File: config.mk
export PLATFORM = ihp-sg13g2
export DESIGN_NAME = sev_segm_reader
export DESIGN_NICKNAME = d
export VERILOG_FILES = /design/src/rtl/sev_segm_reader.sv
export SDC_FILE = /design/constraint.sdc
export NUM_CORES = 1
export LEC_CHECK = 0
export BUFFER_PORTS_ARGS = -buffer_cell sg13g2_buf_2
export CAP_MARGIN = 40
export CORE_MARGIN = 20
export CORE_UTILIZATION = 50
export DETAILED_ROUTE_END_ITERATION = 12
export PLACE_DENSITY = 0.77
export SETUP_SLACK_MARGIN = 0.2
export SLEW_MARGIN = 20
export SYNTH_ARGS = -nofsm -noshare
export SYNTH_HDL_FRONTEND = slang
export SYNTH_SLANG_ARGS = --single-unit
File: constraint.sdc
create_clock -name clk -period 1.7 [get_ports clk]
set_clock_uncertainty 0.05 [all_clocks]
set_input_delay 0.085 -clock clk [delete_from_list [all_inputs] [get_ports clk]]
set_output_delay 0.085 -clock clk [all_outputs]
set_load 0.03 [all_outputs]
File: src/rtl/sev_segm_reader.sv
// Snoops a multiplexed active-low 7-segment bus and recovers each digit's hex value (SEGM_DP_EN adds dp).
// A digit commits STABLE_CNT+2 cycles after its pins settle; pure observer, no backpressure.
module sev_segm_reader #(
  parameter int DIGITS     = 4,
  parameter int STABLE_CNT = 8
) (
  input  logic                clk,
  input  logic                rst_n,
`ifdef SEGM_DP_EN
  input  logic [7:0]          segm,
`else
  input  logic [6:0]          segm,
`endif
  input  logic [DIGITS-1:0]   dig_en,
  output logic [4*DIGITS-1:0] hex_out,
  output logic [DIGITS-1:0]   blank,
  output logic [DIGITS-1:0]   err,
  output logic                upd,
`ifdef SEGM_DP_EN
  output logic [2:0]          upd_idx,
  output logic [DIGITS-1:0]   dp_out
`else
  output logic [2:0]          upd_idx
`endif
);

`ifdef SEGM_DP_EN
  localparam int SW = 8;
`else
  localparam int SW = 7;
`endif
  localparam logic [7:0] CNT_MAX    = 8'(STABLE_CNT);
  localparam logic [7:0] CNT_COMMIT = 8'(STABLE_CNT - 1);

  typedef enum logic [1:0] {IDLE, TRACK, HOLD} state_t;

  logic [SW-1:0]     seg_s1, seg_s2, seg_prev;
  logic [DIGITS-1:0] en_s1, en_s2;
  logic [2:0]        act_idx, idx_prev;
  logic [3:0]        zeros;
  logic              smp_vld, vld_prev, same;
  logic [7:0]        cnt, cnt_nxt;
  state_t            state, state_nxt;
  logic              commit;
  logic [3:0]        dec_hex, old_hex, new_hex;
  logic              dec_hit, dec_blank, dec_err;
  logic              old_blank, old_err, chg;
`ifdef SEGM_DP_EN
  logic              old_dp, new_dp;
`endif

  // Enables sync to all-ones so the idle bus reads as "no digit selected".
  always_ff @(posedge clk or negedge rst_n) begin
    if (!rst_n) begin
      seg_s1 <= '0;
      seg_s2 <= '0;
      en_s1  <= '1;
      en_s2  <= '1;
    end else begin
      seg_s1 <= segm;
      seg_s2 <= seg_s1;
      en_s1  <= dig_en;
      en_s2  <= en_s1;
    end
  end

  always_comb begin
    zeros   = '0;
    act_idx = '0;
    for (int i = 0; i < DIGITS; i++) begin
      if (!en_s2[i]) begin
        zeros   = zeros + 4'd1;
        act_idx = i[2:0];
      end
    end
    smp_vld = (zeros == 4'd1);
  end

  always_comb begin
    same = smp_vld && vld_prev && (seg_s2 == seg_prev) && (act_idx == idx_prev);
    if (!same)               cnt_nxt = '0;
    else if (cnt == CNT_MAX) cnt_nxt = cnt;
    else                     cnt_nxt = cnt + 8'd1;
  end

  always_ff @(posedge clk or negedge rst_n) begin
    if (!rst_n) begin
      seg_prev <= '0;
      idx_prev <= '0;
      vld_prev <= 1'b0;
      cnt      <= '0;
      state    <= IDLE;
    end else begin
      seg_prev <= seg_s2;
      idx_prev <= act_idx;
      vld_prev <= smp_vld;
      cnt      <= cnt_nxt;
      state    <= state_nxt;
    end
  end

  always_comb begin
    state_nxt = state;
    commit    = 1'b0;
    case (state)
      IDLE:  if (smp_vld) state_nxt = TRACK;
      TRACK: begin
        if (!smp_vld) state_nxt = IDLE;
        else if (same && cnt == CNT_COMMIT) begin
          commit    = 1'b1;
          state_nxt = HOLD;
        end
      end
      HOLD: begin
        if (!smp_vld)  state_nxt = IDLE;
        else if (!same) state_nxt = TRACK;
      end
      default: state_nxt = IDLE;
    endcase
  end

  // Blank and error are mutually exclusive; a table hit clears both.
  always_comb begin
    dec_hit   = 1'b1;
    dec_blank = 1'b0;
    dec_err   = 1'b0;
    dec_hex   = 4'h0;
    case (seg_s2[6:0])
      7'h40: dec_hex = 4'h0;
      7'h79: dec_hex = 4'h1;
      7'h24: dec_hex = 4'h2;
      7'h30: dec_hex = 4'h3;
      7'h19: dec_hex = 4'h4;
      7'h12: dec_hex = 4'h5;
      7'h02: dec_hex = 4'h6;
      7'h78: dec_hex = 4'h7;
      7'h00: dec_hex = 4'h8;
      7'h10: dec_hex = 4'h9;
      7'h08: dec_hex = 4'hA;
      7'h03: dec_hex = 4'hB;
      7'h46: dec_hex = 4'hC;
      7'h21: dec_hex = 4'hD;
      7'h06: dec_hex = 4'hE;
      7'h0E: dec_hex = 4'hF;
      7'h7F: begin
        dec_hit   = 1'b0;
        dec_blank = 1'b1;
      end
      default: begin
        dec_hit = 1'b0;
        dec_err = 1'b1;
      end
    endcase
  end

  always_comb begin
    old_hex   = '0;
    old_blank = 1'b0;
    old_err   = 1'b0;
`ifdef SEGM_DP_EN
    old_dp    = 1'b0;
`endif
    for (int i = 0; i < DIGITS; i++) begin
      if (act_idx == i[2:0]) begin
        old_hex   = hex_out[4*i +: 4];
        old_blank = blank[i];
        old_err   = err[i];
`ifdef SEGM_DP_EN
        old_dp    = dp_out[i];
`endif
      end
    end
    new_hex = dec_hit ? dec_hex : old_hex;
`ifdef SEGM_DP_EN
    new_dp = ~seg_s2[7];
    chg    = {new_hex, dec_blank, dec_err, new_dp} != {old_hex, old_blank, old_err, old_dp};
`else
    chg    = {new_hex, dec_blank, dec_err} != {old_hex, old_blank, old_err};
`endif
  end

  always_ff @(posedge clk or negedge rst_n) begin
    if (!rst_n) begin
      hex_out <= '0;
      blank   <= '1;
      err     <= '0;
      upd     <= 1'b0;
      upd_idx <= '0;
`ifdef SEGM_DP_EN
      dp_out  <= '0;
`endif
    end else begin
      upd <= commit && chg;
      if (commit && chg) upd_idx <= act_idx;
      for (int i = 0; i < DIGITS; i++) begin
        if (commit && act_idx == i[2:0]) begin
          hex_out[4*i +: 4] <= new_hex;
          blank[i]          <= dec_blank;
          err[i]            <= dec_err;
`ifdef SEGM_DP_EN
          dp_out[i]         <= new_dp;
`endif
        end
      end
    end
  end

endmodule

# Yosys cells after proc, flatten, opt, wreduce, memory -nomap -nowiden
# Index checks and enable logic that the tools add are counted.
# op_classes
addsub	4
mux	35
n_eq_ne	31
reduce_logical	15
# ops
op	n
4-bit case mux with 15 select lines	1
7-bit equality test, second input constant	5
4-bit 2-to-1 mux	8
7-bit by 5-bit equality test with 1-bit output, second input constant	3
7-bit by 6-bit equality test with 1-bit output, second input constant	3
17-bit OR reduction	1
1-bit 2-to-1 mux	16
8-bit 2-to-1 mux	2
16-bit OR reduction	1
7-bit by 2-bit equality test with 1-bit output, second input constant	2
7-bit by 4-bit equality test with 1-bit output, second input constant	2
4-bit by 1-bit adder with 4-bit output, second input constant	3
2-bit 2-to-1 mux	5
1-bit logical AND	9
8-bit by 1-bit adder with 8-bit output, second input constant	1
8-bit by 3-bit equality test with 1-bit output, second input constant	1
8-bit by 4-bit equality test with 1-bit output, second input constant	1
7-bit by 3-bit equality test with 1-bit output, second input constant	1
7-bit equality test	1
7-bit zero test	1
3-bit by 2-bit equality test with 1-bit output, second input constant	2
3-bit 2-to-1 mux	2
3-bit != test, second input constant	2
6-bit != test	1
10 further kinds	11
# word_totals
input_bits	13
output_inout_bits	28
register_bits	71
word_cells	108

# Depth between registers and ports, before layout
# Gate-level depths: netlist (run 1).
# depth
ltp_word	16
depth_mapped	10
ltp_nobuf	8

# Least setup slack after synthesis (run 1)
# OpenSTA, ideal clock, no wires.
# synth_timing
path_type	flip-flop to flip-flop
startpoint	register seg_s2[3]
endpoint	register hex_out[1]
period_less_slack_ns	1.552
required_time_ns	1.527
path_buffers	1
path_stages_with_launch	10
t_arrival_ns	1.379
setup_ns	0.123
slack_ns	0.148
path_cell_list	dfrbpq_1 > buf_4 > xnor2_1 > nand4_1 > nor2_1 > nand4_1 > nor3_2 > inv_1 > nor3_2 > mux2_1
# synth_via
elab_chain_len	8
word_cells_on_any_way	28
classes_between	eq/ne (16); mux (6); reduce/logical (6)
# synth_rtl
element	line_no	source
start, declared	37	logic [SW-1:0] seg_s1, seg_s2, seg_prev;
start signal, assigned	61	seg_s2 <= seg_s1;
7-bit equality test	80	same = smp_vld && vld_prev && (seg_s2 == seg_prev) && (act_idx == idx_prev);
1-bit logical AND (2 in series)	80	
1-bit logical AND	109	else if (same && cnt == CNT_COMMIT) begin
1-bit 2-to-1 mux	109	
1-bit 2-to-1 mux	108	if (!smp_vld) state_nxt = IDLE;
1-bit 2-to-1 mux	105	case (state)
1-bit logical AND	196	if (commit && act_idx == i[2:0]) begin
end signal, assigned by index	197	hex_out[4*i +: 4] <= new_hex;
end, declared	15	output logic [4*DIGITS-1:0] hex_out,
# Parallel ways exist; a longest one is shown, timed or not.
# A chain may end at the register's enable or synchronous reset.

# Worst setup path in the final report (run 1)
# layout_timing
startpoint	register seg_s2[3]
endpoint	register upd_idx[0]
# layout_via
elab_chain_len	8
word_cells_on_any_way	33
classes_between	eq/ne (18); mux (8); reduce/logical (7)
# layout_rtl
element	line_no	source
parallel branches: the longest is 7 deep, another holds 16-bit OR reduction	-	
1-bit logical AND (*)	194	if (commit && chg) upd_idx <= act_idx;
end signal, assigned	194	
end, declared	23	output logic [2:0] upd_idx
# Every way passes the cells marked *.

==> reports/summary.md, run 1 <==
The Metal2 layer usage reported by global route was 0.175. The post-synth net total was 308; the aggregate global-route resource usage was 0.0670. The net load switching power is 0.000560 W. The flow ran to the end, but the final reports show violations. At the later pin of the worst-skew pair, clock insertion delay measures 0.34 ns.

For the leakage power of the design, the log shows 270 nW. The tree is rooted in a buf_4. For the reported max-cap violation count, the log shows 0. The busiest layer in global routing was Metal2. Before antenna repair, the detailed router went through 4 iterations. For this run, the number of standard cells in the final layout without fillers is 439. The actual slew at the worst max-slew pin was 0.293 ns.

TritonCTS built the clock tree. Number of antenna violations at the first check in global routing: 0. Sorting the synthesized cells by area gives the leading types as dfrbpq_1 (59%), mux2_1 (6.9%), nor2_1 (2.9%). The first-pass GRT wire length is 16100 um. After synthesis, the largest family of logic cells by area is simple AND/OR/NAND/NOR gates. The H-tree was split into 4 levels. The number of vias after detailed routing is 2651, and the antenna violation net count after detailed routing is 0. The worst setup path is launched from a flop.

The net count reported at finish came out at 443. The average instance in the mapped netlist occupies 19.5 um2. The floorplan step set the die height to 147 um. After detailed routing, the number of vias per cell comes to 6.04. The repair_antennas step left the layout with diodes totalling 0. Post-synthesis sequential element count: 69. After layout, the minimum clock period comes to 1.66 ns.

The internal power came out at 0.00304 W. The run gives 0 as the final-report setup violation count. The largest fanout on the critical path works out to 7. After clock tree synthesis, the clock-pin slew on the worst setup and hold paths is 0.03 ns.

The logs give 177 for the DRC violation total after the first TritonRoute iteration and 17 for the number of buffers inserted during clock tree synthesis. The tools report the final routed DRC violation total as 0. The final reports fail on max-fanout violations. By startpoint and endpoint, the worst setup path is classified as reg2reg.

The initialized floorplan defines 27 standard-cell rows. In this run the cell area of the synthesized design comes to 5760 um2. For the routing usage on Metal4, the log shows 0.00193. The logs give 0.054 for the part of the total power dissipated in combinational logic and 0.140 ns for the final worst hold slack. Detailed-route wire length per cell: 25.7 um.

Data on the critical path is required at its endpoint by 1.87 ns. The tools report the final number of max-transition violations as 0. For this design the top-level I/O count stands at 41. The logs give 2557 for the via count of the first global-routing pass and 0.101 for the Metal3 routing resource usage after global routing. The die is 147 um wide. The max-fanout violation count is 1.

Input and output buffers added on the ports amount to 39. The share of the clock period used by the worst path is 0.977. The parity-gate share of the synthesized area counting xor and xnor cells was 0.0529; the post-synthesis share of cell area spent on and, or, nand and nor gates was 0.164. The tools report the total power consumption of the routed design as 0.00360 W. Yosys synthesis warning count: 1.

Setup repair after global routing could not meet its margin everywhere. The path category of the worst min-delay check was reg2reg. Summed over all layers, the global routing overflow is 0. Largest net degree at the start of global routing: 17. After legalization and detailed placement, the total HPWL measured 7520 um. The tools report the buffer depth of the longest clock path as 2.

The compound-cell area share of the yosys netlist was 0.0737; the arrival time of data at the critical path endpoint was 1.83 ns. The final layout contains routed wiring with a total length of 11300 um. The final-report hold violation count came out at 0. The area fraction of the dominant cell type after synthesis was 0.587.

Power density over the cells: 471 nW/um2. Critical path endpoint category: a flop. For the final routed database, the setup TNS stands at 0 ns. The tools report the overall die area as 21700 um2.

The worst-case vdd ir drop came out at 0.00819 V. The tools report the part of the total power dissipated in sequential elements as 0.621. The power share of the clock group is 0.325, and the growth of design area from synthesis to finish is 32.5%. The cell count after synthesis came out at 295. The switching share of power was 0.156. For this design, the sink count on the clock tree is 69. The most area-hungry cell type in the Yosys netlist was dfrbpq_1. The logs give 6280 um2 for the area of placed instances and 360 for the number of placed cells counting well taps.

The portion of the post-synthesis area used by sequential elements is 0.587, and the design area is 7630 um2. For the fill cell instance count of the final layout, the log shows 471. The portion of netlist area occupied by mux cells works out to 0.0693. The worst-case headroom to the max-slew limit was 0.883; the effective utilization at floorplan was 0.527. During tapcell insertion the tool placed 0 well taps.

At the end of routability-driven placement, the weighted congestion stood at 0.503. Static timing analysis puts the maximum clock frequency at 602 MHz. The tools report the core footprint as 10900 um2.

The fraction of final layout cells sized beyond drive strength 1 works out to 0.298. Synthesis instantiated 31 different standard cells from the library.
-- registers in the layout, summed over array words and instances, names as in the netlist --
register,count
blank,4
cnt,8
en_s1,4
en_s2,4
err,4
hex_out,16
idx_prev,2
seg_prev,7
seg_s1,7
seg_s2,7
state,2
upd,1
upd_idx,2
vld_prev,1
-- Yosys cell counts --
cell,count
nand3_1,10
buf_4,5
tielo,1
a22oi_1,11
nor2_1,23
dfrbpq_1,69
nand2_1,15
or2_1,1
nand3b_1,2
nor3_1,9
xnor2_1,11
buf_2,6
nand2b_1,8
a221oi_1,3
nor4_2,1
nor4_1,6
o21ai_1,18
nand2_2,2
nor2b_1,8
xor2_1,10
and2_1,5
buf_8,1
nor3_2,3
nand4_1,6
and3_2,1
buf_1,5
inv_1,20
a21oi_1,8
and3_1,3
a21o_1,2
mux2_1,22
-- cell usage in the layout, fill, tap and decap left out, types with 2 or more instances in the layout --
cell,count
dfrbpq_2,10
and3_1,3
and2_1,3
o21ai_1,18
buf_2,52
nand2_1,13
xnor2_1,11
xor2_1,10
dfrbpq_1,59
nor2_2,7
nand2_2,4
a221oi_1,3
nor3_2,8
nor4_1,2
nand3b_1,2
a22oi_1,11
a21oi_1,7
nand4_1,6
buf_8,29
mux2_1,22
nor3_1,4
buf_1,51
nand2b_2,2
buf_4,5
dlygate4sd3_1,12
inv_1,30
nor2b_2,2
and2_2,2
nor4_2,5
nand3_1,10
nor2b_1,6
nand2b_1,6
nor2_1,16
-- critical path, stage by stage (launching register included) --
cell and delay (ns):
dfrbpq_2 0.24, nand2_2 0.10, nor3_2 0.11, nand4_1 0.24, xnor2_1 0.16, nor3_2 0.11, nand4_1 0.14, o21ai_1 0.20
mux2_1 0.20
-- metrics by stage --
stage | utilization | worst slack, ns
6_report | 0.699 | 0.0393
5_1_grt | 0.699 | -0.0221
4_1_cts | 0.659 | 0.121
3_5_place_dp | 0.574 | -0.0274
3_3_place_gp | 0.574 | 0.0470
2_1_floorplan | - | 0.168
-- cell families (layout without fill, tap and decap cells) --
kind of cell	count (synthesis)	after routing
mux	22	22
compound gates	42	42
buf+inv	37	181
flops	69	69
other cells	1	1
xor+xnor	21	21
simple gates	103	103
-- cell type report --
cell class / count / area [um2] / share of cell area
Clock buffer: 17 / 392 / 0.0513
Clock inverter: 11 / 59.9 / 0.00784
Inverter: 20 / 111 / 0.0145
Multi-Input combinational cell: 188 / 2220 / 0.290
Sequential cell: 69 / 3400 / 0.445
Tie cell: 1 / 7.26 / 0.000951
Timing Repair Buffer: 133 / 1450 / 0.190
-- per-layer routing --
metal	up-vias	wire, um
Metal5	-	0
Metal4	0	673
Metal1	1345	-
Metal2	1195	6120
Metal3	111	4500
-- path summary, 6_finish.rpt --
check / from / endpoint / slack, ns / depth (start not counted)
min in group asynchronous: rst_n / en_s1[3] / 0.30 / 2
worst max-delay path: seg_s2[3] / upd_idx[0] / 0.04 / 8
max in group asynchronous: rst_n / state[1] / 0.77 / 4
worst min register to register: en_s1[3] / en_s2[3] / 0.14 / 0
worst min-delay path: en_s1[3] / en_s2[3] / 0.14 / 0
worst max register to register: seg_s2[3] / upd_idx[0] / 0.04 / 8
-- power groups by stage --
stage	Clock (W)	Sequential (W)	Combinational (W)
5_1_grt	0.00126	0.00224	0.000205
3_3_place_gp	0	0.00225	0.000124
6_report	0.00117	0.00224	0.000193
4_1_cts	0.00118	0.00223	0.000161
3_5_place_dp	0	0.00225	0.000127
2_1_floorplan	0	0.00224	0.0000861
-- repair_timing --
item,4_1_cts,5_1_grt
endpoints found under the setup margin,27,33
setup buffers,17,22
pin swaps,20,21
hold buffers,12,0
gates resized for setup,33,45
hold endpoints to repair,14,0
(Power assumes the default switching activity.)
==> run 2, diff against run 1 <==
Settings changed: MAX_ROUTING_LAYER from default to Metal4.
==> run 2 against run 1 <==
Effect of this change:
- the flow still finishes with violations (max-fanout violations)
- utilization fell by 0.45 points
- non-clock buffer count is 1 lower
- setup slack worse by 0.020 ns
- critical path depth is 1 higher
- routed wire length shrank 0.80%
- clock-buffer cell count did not move
- hold slack about the same
- register-to-register slack got worse by 0.02 ns
- sequential power is essentially flat
- via count down 0.26%
- die area unchanged
- flip-flop and latch count unchanged
- critical endpoint unchanged
- largest power group unchanged
- highest routed layer unchanged
==> reports/summary.md, run 2 (synthesized netlist as in run 1, its figures left out) <==
The tools report the buffer depth of the longest clock path as 2. The part of the total power dissipated in sequential elements is 0.624. The worst setup path is captured at a flop.

The worst setup path is of the reg2reg kind. Dividing total power by cell area gives a power density of 473 nW/um2. The detail route stage leaves a number of antenna-violating nets equal to 0.

On the worst path, the slowest cell contributes a delay of 0.24 ns. STA puts the critical path data arrival time at 1.85 ns. The detailed-route wire length per cell was 25.6 um; the utilization after layout was 0.694.

Internal power comes to 0.00303 W. Wires add up to 11200 um. The aggregate global-route resource usage is 0.0926, and the core footprint is 10900 um2. For this run, design rule violations remaining after detail routing come to 0.

For the worst flop-to-flop path, the logic depth is 9. The critical path starts at seg_s2[3]. The tools report the effective utilization at floorplan as 0.527.

TritonCTS built the clock tree. Floorplan row count: 27. The max-fanout violation count was 1; the total negative slack was 0 ns. The logs give 0.892 for the worst-case headroom to the max-slew limit and 595 MHz for the maximum clock rate. The logs give 0 for the final number of max-transition violations and 0 for the total congestion overflow. The actual slew at the worst max-slew pin is 0.271 ns, and the average vias per placed instance is 6.04.

Entering global routing, the biggest net connects 17 pins. The tools report the reg-to-reg setup timing slack as 0.02 ns. The share of the clock period used by the worst path came out at 0.989. The run gives 0 as the reported max-cap violation count.

The largest registers in the layout are hex_out x16, cnt x8. The flow inserted 0 tap cells. In the layout the commonest cells are dfrbpq_1 (59), buf_2 (52), buf_1 (52).

Across all setup checks in the final design, the least slack found is 0.0192 ns. Of all nets on the critical path, the largest fanout is 7. Routability-driven placement finished with a final weighted congestion of 0.621.

From bottom edge to top edge, the die measures 147 um. The power share of the clock group is 0.324. Largest register by flop count: hex_out.

The worst setup path is launched from a flop. The fraction of final layout cells sized beyond drive strength 1 was 0.285. The library cell used most frequently in the layout, excluding fill and tap cells, is dfrbpq_1. The sum of Metal3 wire segment lengths after detailed routing is 4490 um.

Overall die area: 21700 um2. The first-pass GRT wire length is 16100 um, and the number of vias after detailed routing is 2644. Critical-path cell with the highest stage delay: dfrbpq_2.

The leakage power of the design is 271 nW. The flow ran to the end, but the final reports show violations. The critical path goes through buf_8 -> nor2b_1 -> nor4_2 -> o21ai_1 -> a21oi_1 -> nor3_2 -> nand4_1 -> o21ai_1 -> mux2_1.

Input and output buffers added on the ports amount to 39. The net load switching power is 0.000550 W. The number of instances on the worst hold path came out at 0. The overall die width works out to 147 um. The checks that failed: max-fanout violations.

For the worst setup path, the data required time is 1.87 ns. The tools report the part of the total power dissipated in combinational logic as 0.052. Boundary pin count: 41. Total power for the finished layout comes to 0.00358 W. Counting the fill cells in the layout gives 483.

The number of detailed-route iterations in the first pass is 4, and the clock net sink count is 69. The run gives 2565 as the via count of the first global-routing pass. The number of buffers inserted during clock tree synthesis is 17. The tools report the wire length on Metal2 as 5950 um. The Metal4 wire length was 758 um; the latest clock arrival within the worst-skew pair was 0.33 ns. The DRC violation total after the first TritonRoute iteration is 156. The number of antenna violations at the first check in global routing is 0. The worst register-to-register path ends at upd_idx[0].

The growth of design area from synthesis to finish is 31.7%. The half-perimeter wire length after placement came out at 7520 um. The tools report the destination of the worst hold path as en_s2[3]. Timing analysis after detailed placement gives a worst setup slack of -0.0274 ns.

Across the VDD grid, the largest voltage drop is 0.00820 V. Switching share of power: 0.154. Setup repair after global routing could not meet its margin everywhere.

Final-report setup violation count: 0. The tightest min-delay check is of the reg2reg type. The H-tree was split into 4 levels.

The shortest period the worst path allows is 1.68 ns, and the clock slew seen by the registers of the worst setup and hold paths is 0.03 ns. The register with the most flip-flops in the layout has 16 of them. The net count of the finished layout is 442. The final-report hold violation count came out at 0. The startpoint identified for the worst register-to-register timing path is seg_s2[3]. In this run the most critical hold path is launched from en_s1[3]. Number of antenna cells inserted: 0.

The tree is rooted in a buf_4. Counting stages on the worst path, the most repeated cell is o21ai_1.
run 2: cell count changes in the layout (fill, tap and decap cells not counted):
cell	delta
nand2_2	-1
buf_1	+1
inv_2	-1
inv_1	+1
nor4_2	-1
nand2_1	+1
nor4_1	+1
a21o_1	+1
buf_8	-1
buf_4	-1
a21o_2	-1
run 2: area by class of cell:
cell class | count | area, um2 | share of cell area
Tie cell | 1 | 7.26 | 0.000957
Timing Repair Buffer | 132 | 1420 | 0.187
Clock buffer | 17 | 392 | 0.0517
Clock inverter | 11 | 59.9 | 0.00789
Sequential cell | 69 | 3400 | 0.448
Inverter | 20 | 109 | 0.0144
Multi-Input combinational cell | 188 | 2200 | 0.290
run 2: critical path: cells and delay by family, from the launching register on:
kind                   cells  cell delay (ns)
AOI/OAI and AO/OA          3             0.50
buffers and inverters      1             0.11
DFF                        1             0.24
and+or+nand+nor            4             0.46
muxes                      1             0.20
run 2: repair_timing:
action / CTS / global route
pin swaps: 20 / 21
endpoints found under the setup margin: 27 / 33
resized for setup: 33 / 39
setup buffers: 17 / 21
endpoints found under the hold margin: 14 / 0
hold buffers: 12 / 0
run 2: worst max path at each step:
stage                 end  depth (start not counted)
6_report       upd_idx[0]                          9
5_1_grt        upd_idx[0]                         10
4_1_cts        upd_idx[0]                          9
3_5_place_dp   upd_idx[0]                          9
3_3_place_gp   upd_idx[1]                          9
2_1_floorplan  upd_idx[0]                          9
run 2: power by group through the flow:
| stage | registers (W) | logic [W] | clock network (W) |
|---|---|---|---|
| after floorplan | 0.00224 | 0.0000861 | 0 |
| after global placement | 0.00225 | 0.000124 | 0 |
| after detailed placement | 0.00225 | 0.000127 | 0 |
| after CTS | 0.00223 | 0.000161 | 0.00118 |
| after global routing | 0.00224 | 0.000198 | 0.00126 |
| final | 0.00224 | 0.000186 | 0.00116 |
run 2: routing by layer:
metal   up-vias  part of all wire  global-route usage
Metal1     1345                 -                   -
Metal2     1173              0.53               0.171
Metal3      126              0.40               0.102
Metal4        0             0.068             0.00214
Metal5        -                 0                   -
run 2: through the flow:
stage          hold WS (ns)  instances  instance area [um2]
6_report              0.140        438                 7580
4_1_cts               0.143        417                 7200
3_5_place_dp          0.127        360                 6280
2_1_floorplan        0.0672        295                 5780
3_3_place_gp          0.126        360                 6280
5_1_grt               0.134        438                 7580
==> run 3, diff against run 2 <==
Settings changed: REMOVE_ABC_BUFFERS from default to 1.
==> run 3 against run 2 <==
Effect of this change:
- the run still ends with max-fanout violations unresolved
- utilization is 1.1 points lower
- maximum frequency is 1.9% higher
- sequential share of layout area is 0.71 points higher
- via count is 6.2% lower
- non-clock buffer count is 6 lower
- critical path type unchanged
- hold slack better by 0.0030 ns
- flip-flop and latch count stayed put
==> reports/summary.md, run 3 (synthesized netlist as in run 1, its figures left out) <==
The checks that failed: max-fanout violations. The library cell used most frequently in the layout, excluding fill and tap cells, is dfrbpq_1. The run gives 17 as the largest net degree at the start of global routing.

The critical path endpoint category was a flop. The routing usage on Metal4 is 0, and the number of buffers inserted during clock tree synthesis is 17. Buffer cell driving the clock tree root: buf_4.

At the pin with the least slew margin, the transition time is 0.271 ns. The number of antenna violations at the first check in global routing was 0. The fraction of final layout cells sized beyond drive strength 1 came out at 0.275. The Metal3 routing resource usage after global routing is 0.0991. The effective utilization at floorplan was 0.527. Traced cell by cell, the critical path runs through nand2_2 -> buf_1 -> nor4_2 -> buf_2 -> nor3_2 -> o21ai_1 -> nand3_1 -> mux2_1 -> o21ai_1 -> mux2_1.

The logs give 0 for the final-report hold violation count and 15800 um for the first-pass GRT wire length. Final number of max-transition violations: 0. Of all nets on the critical path, the largest fanout is 4. The aggregate global-route resource usage was 0.0906; the power density over the cells was 480 nW/um2. The number of H-tree levels was 4; the clock slew seen by the registers of the worst setup and hold paths was 0.03 ns.

For this run, the detailed router's first-pass iteration total came to 4. The flip-flop count of the largest register after layout is 16. STA classifies the critical path startpoint as a flop. The via count of the first global-routing pass is 2452.

TritonCTS built the clock tree. The min-delay analysis places its worst path in the category reg2reg. Tap cell instance count: 0.

In the final layout, the registers with the most flip-flops are hex_out x16, cnt x8. The number of antenna diodes in the final layout is 0. The total negative slack came out at 0 ns. Overall die area: 21700 um2. The top cell types in the final layout, fill and taps aside, are dfrbpq_1 (59), buf_2 (53), buf_1 (47). The Metal2 layer usage reported by global route came out at 0.170. The DRC violation total after the first TritonRoute iteration was 116; the final routed DRC violation total was 0. The detail route stage leaves a number of antenna-violating nets equal to 0. Among all stages on the critical path, the largest delay is contributed by dfrbpq_2. VDD sags by at most 0.00480 V. Counting along the longest clock path gives a buffer depth of 2. Routability-driven placement finished with a final weighted congestion of 0.610. The logs give 0.00359 W for the total power consumption of the routed design and 0.683 for the utilization after layout. The die boundary height is 147 um, and the reported max-cap violation count is 0. Summed over all nets, the half-perimeter wirelength after detailed placement is 7230 um. The max-fanout violation count is 1, and the number of instances on the worst hold path is 0. Final-report setup violation count: 0. The floorplan has 27 rows. The floorplan step set the die width to 147 um. Dividing the detail-routed wire length by the instance count gives 24.3 um. The run finished, with violations left. The share of the clock period used by the worst path works out to 0.971. Relative to the synthesized area, the layout overhead comes to 29.6%. The worst-case headroom to the max-slew limit is 0.892. In the final design database the tool counted 436 nets. In the routed layout, each cell is associated on average with a via count of 5.74. Busiest layer in global routing: Metal2.

Latest clock arrival within the worst-skew pair: 0.33 ns. The clock net in this run drives a total of 69 sinks. Boundary pin count: 41.

Delay of the slowest cell on the worst path: 0.22 ns. After detailed routing, the total wire length is 10500 um. The largest register by flop count is hex_out.

Setup repair after global routing could not meet its margin everywhere. The maximum clock rate came out at 606 MHz. The shortest period the worst path allows was 1.65 ns. Data arrives at the worst endpoint at 1.82 ns. Counting cells, the worst reg-to-reg path comes to 10.

The run gives 276 nW as the leakage power of the design. The logs give 10900 um2 for the core footprint and 2479 for the number of vias after detailed routing. The total congestion overflow is 0.

The critical path is of the reg2reg type. The number of port buffers works out to 39. For the worst setup path, the data required time is 1.87 ns. For the final worst hold slack, the log shows 0.143 ns.
run 3: cell count changes in the layout (fill, tap and decap cells not counted), sizes merged:
cell	before	now
buf	137	131
run 3: cell type report:
class / count / area [um2]
Multi-Input combinational cell: 188 / 2180
Tie cell: 1 / 7.26
Sequential cell: 69 / 3400
Clock inverter: 11 / 59.9
Inverter: 20 / 111
Fill cell: 479 / 3460
Timing Repair Buffer: 126 / 1320
Clock buffer: 17 / 392
run 3: critical path: cells and delay by family, from the launching register on:
family | cells | cell delay (ns)
muxes | 2 | 0.33
and+or+nand+nor | 4 | 0.40
buffers and inverters | 2 | 0.23
DFF | 1 | 0.22
AOI/OAI and AO/OA | 2 | 0.29
run 3: stage by stage:
step / instances / instance area (um2) / setup WS (ns)
6_report: 432 / 7470 / 0.0498
5_1_grt: 432 / 7470 / -0.0340
4_1_cts: 421 / 7190 / 0.119
3_5_place_dp: 365 / 6320 / 0.00708
3_3_place_gp: 365 / 6320 / 0.0615
2_1_floorplan: 278 / 5570 / -0.277
run 3: routing by layer:
metal / vias to the layer above / wire length [um] / share of wire
Metal1: 1330 / - / -
Metal2: 1096 / 5920 / 0.56
Metal3: 53 / 4270 / 0.41
Metal4: 0 / 292 / 0.028
Metal5: - / 0 / 0
run 3: final timing paths:
path,startpoint,end,slack [ns]
hold / removal,en_s1[2],en_s2[2],0.14
setup reg to reg,seg_s2[3],upd_idx[0],0.05
max in group asynchronous,rst_n,cnt[1],0.76
hold reg to reg,en_s1[2],en_s2[2],0.14
min in group asynchronous,rst_n,en_s1[1],0.28
setup / recovery,seg_s2[3],upd_idx[0],0.05
run 3: where the power goes:
group          internal [W]  switching, W  total [W]
clock              0.000728      0.000445    0.00117
sequential          0.00221     0.0000193    0.00223
combinational     0.0000880     0.0000923   0.000180
run 3: repair_timing:
action                                 CTS  global route
gates resized for setup                 30            27
setup endpoints to repair               28            28
setup buffers                           16            11
pin swaps                               18            22
endpoints found under the hold margin   14             0
hold buffers                            12             0
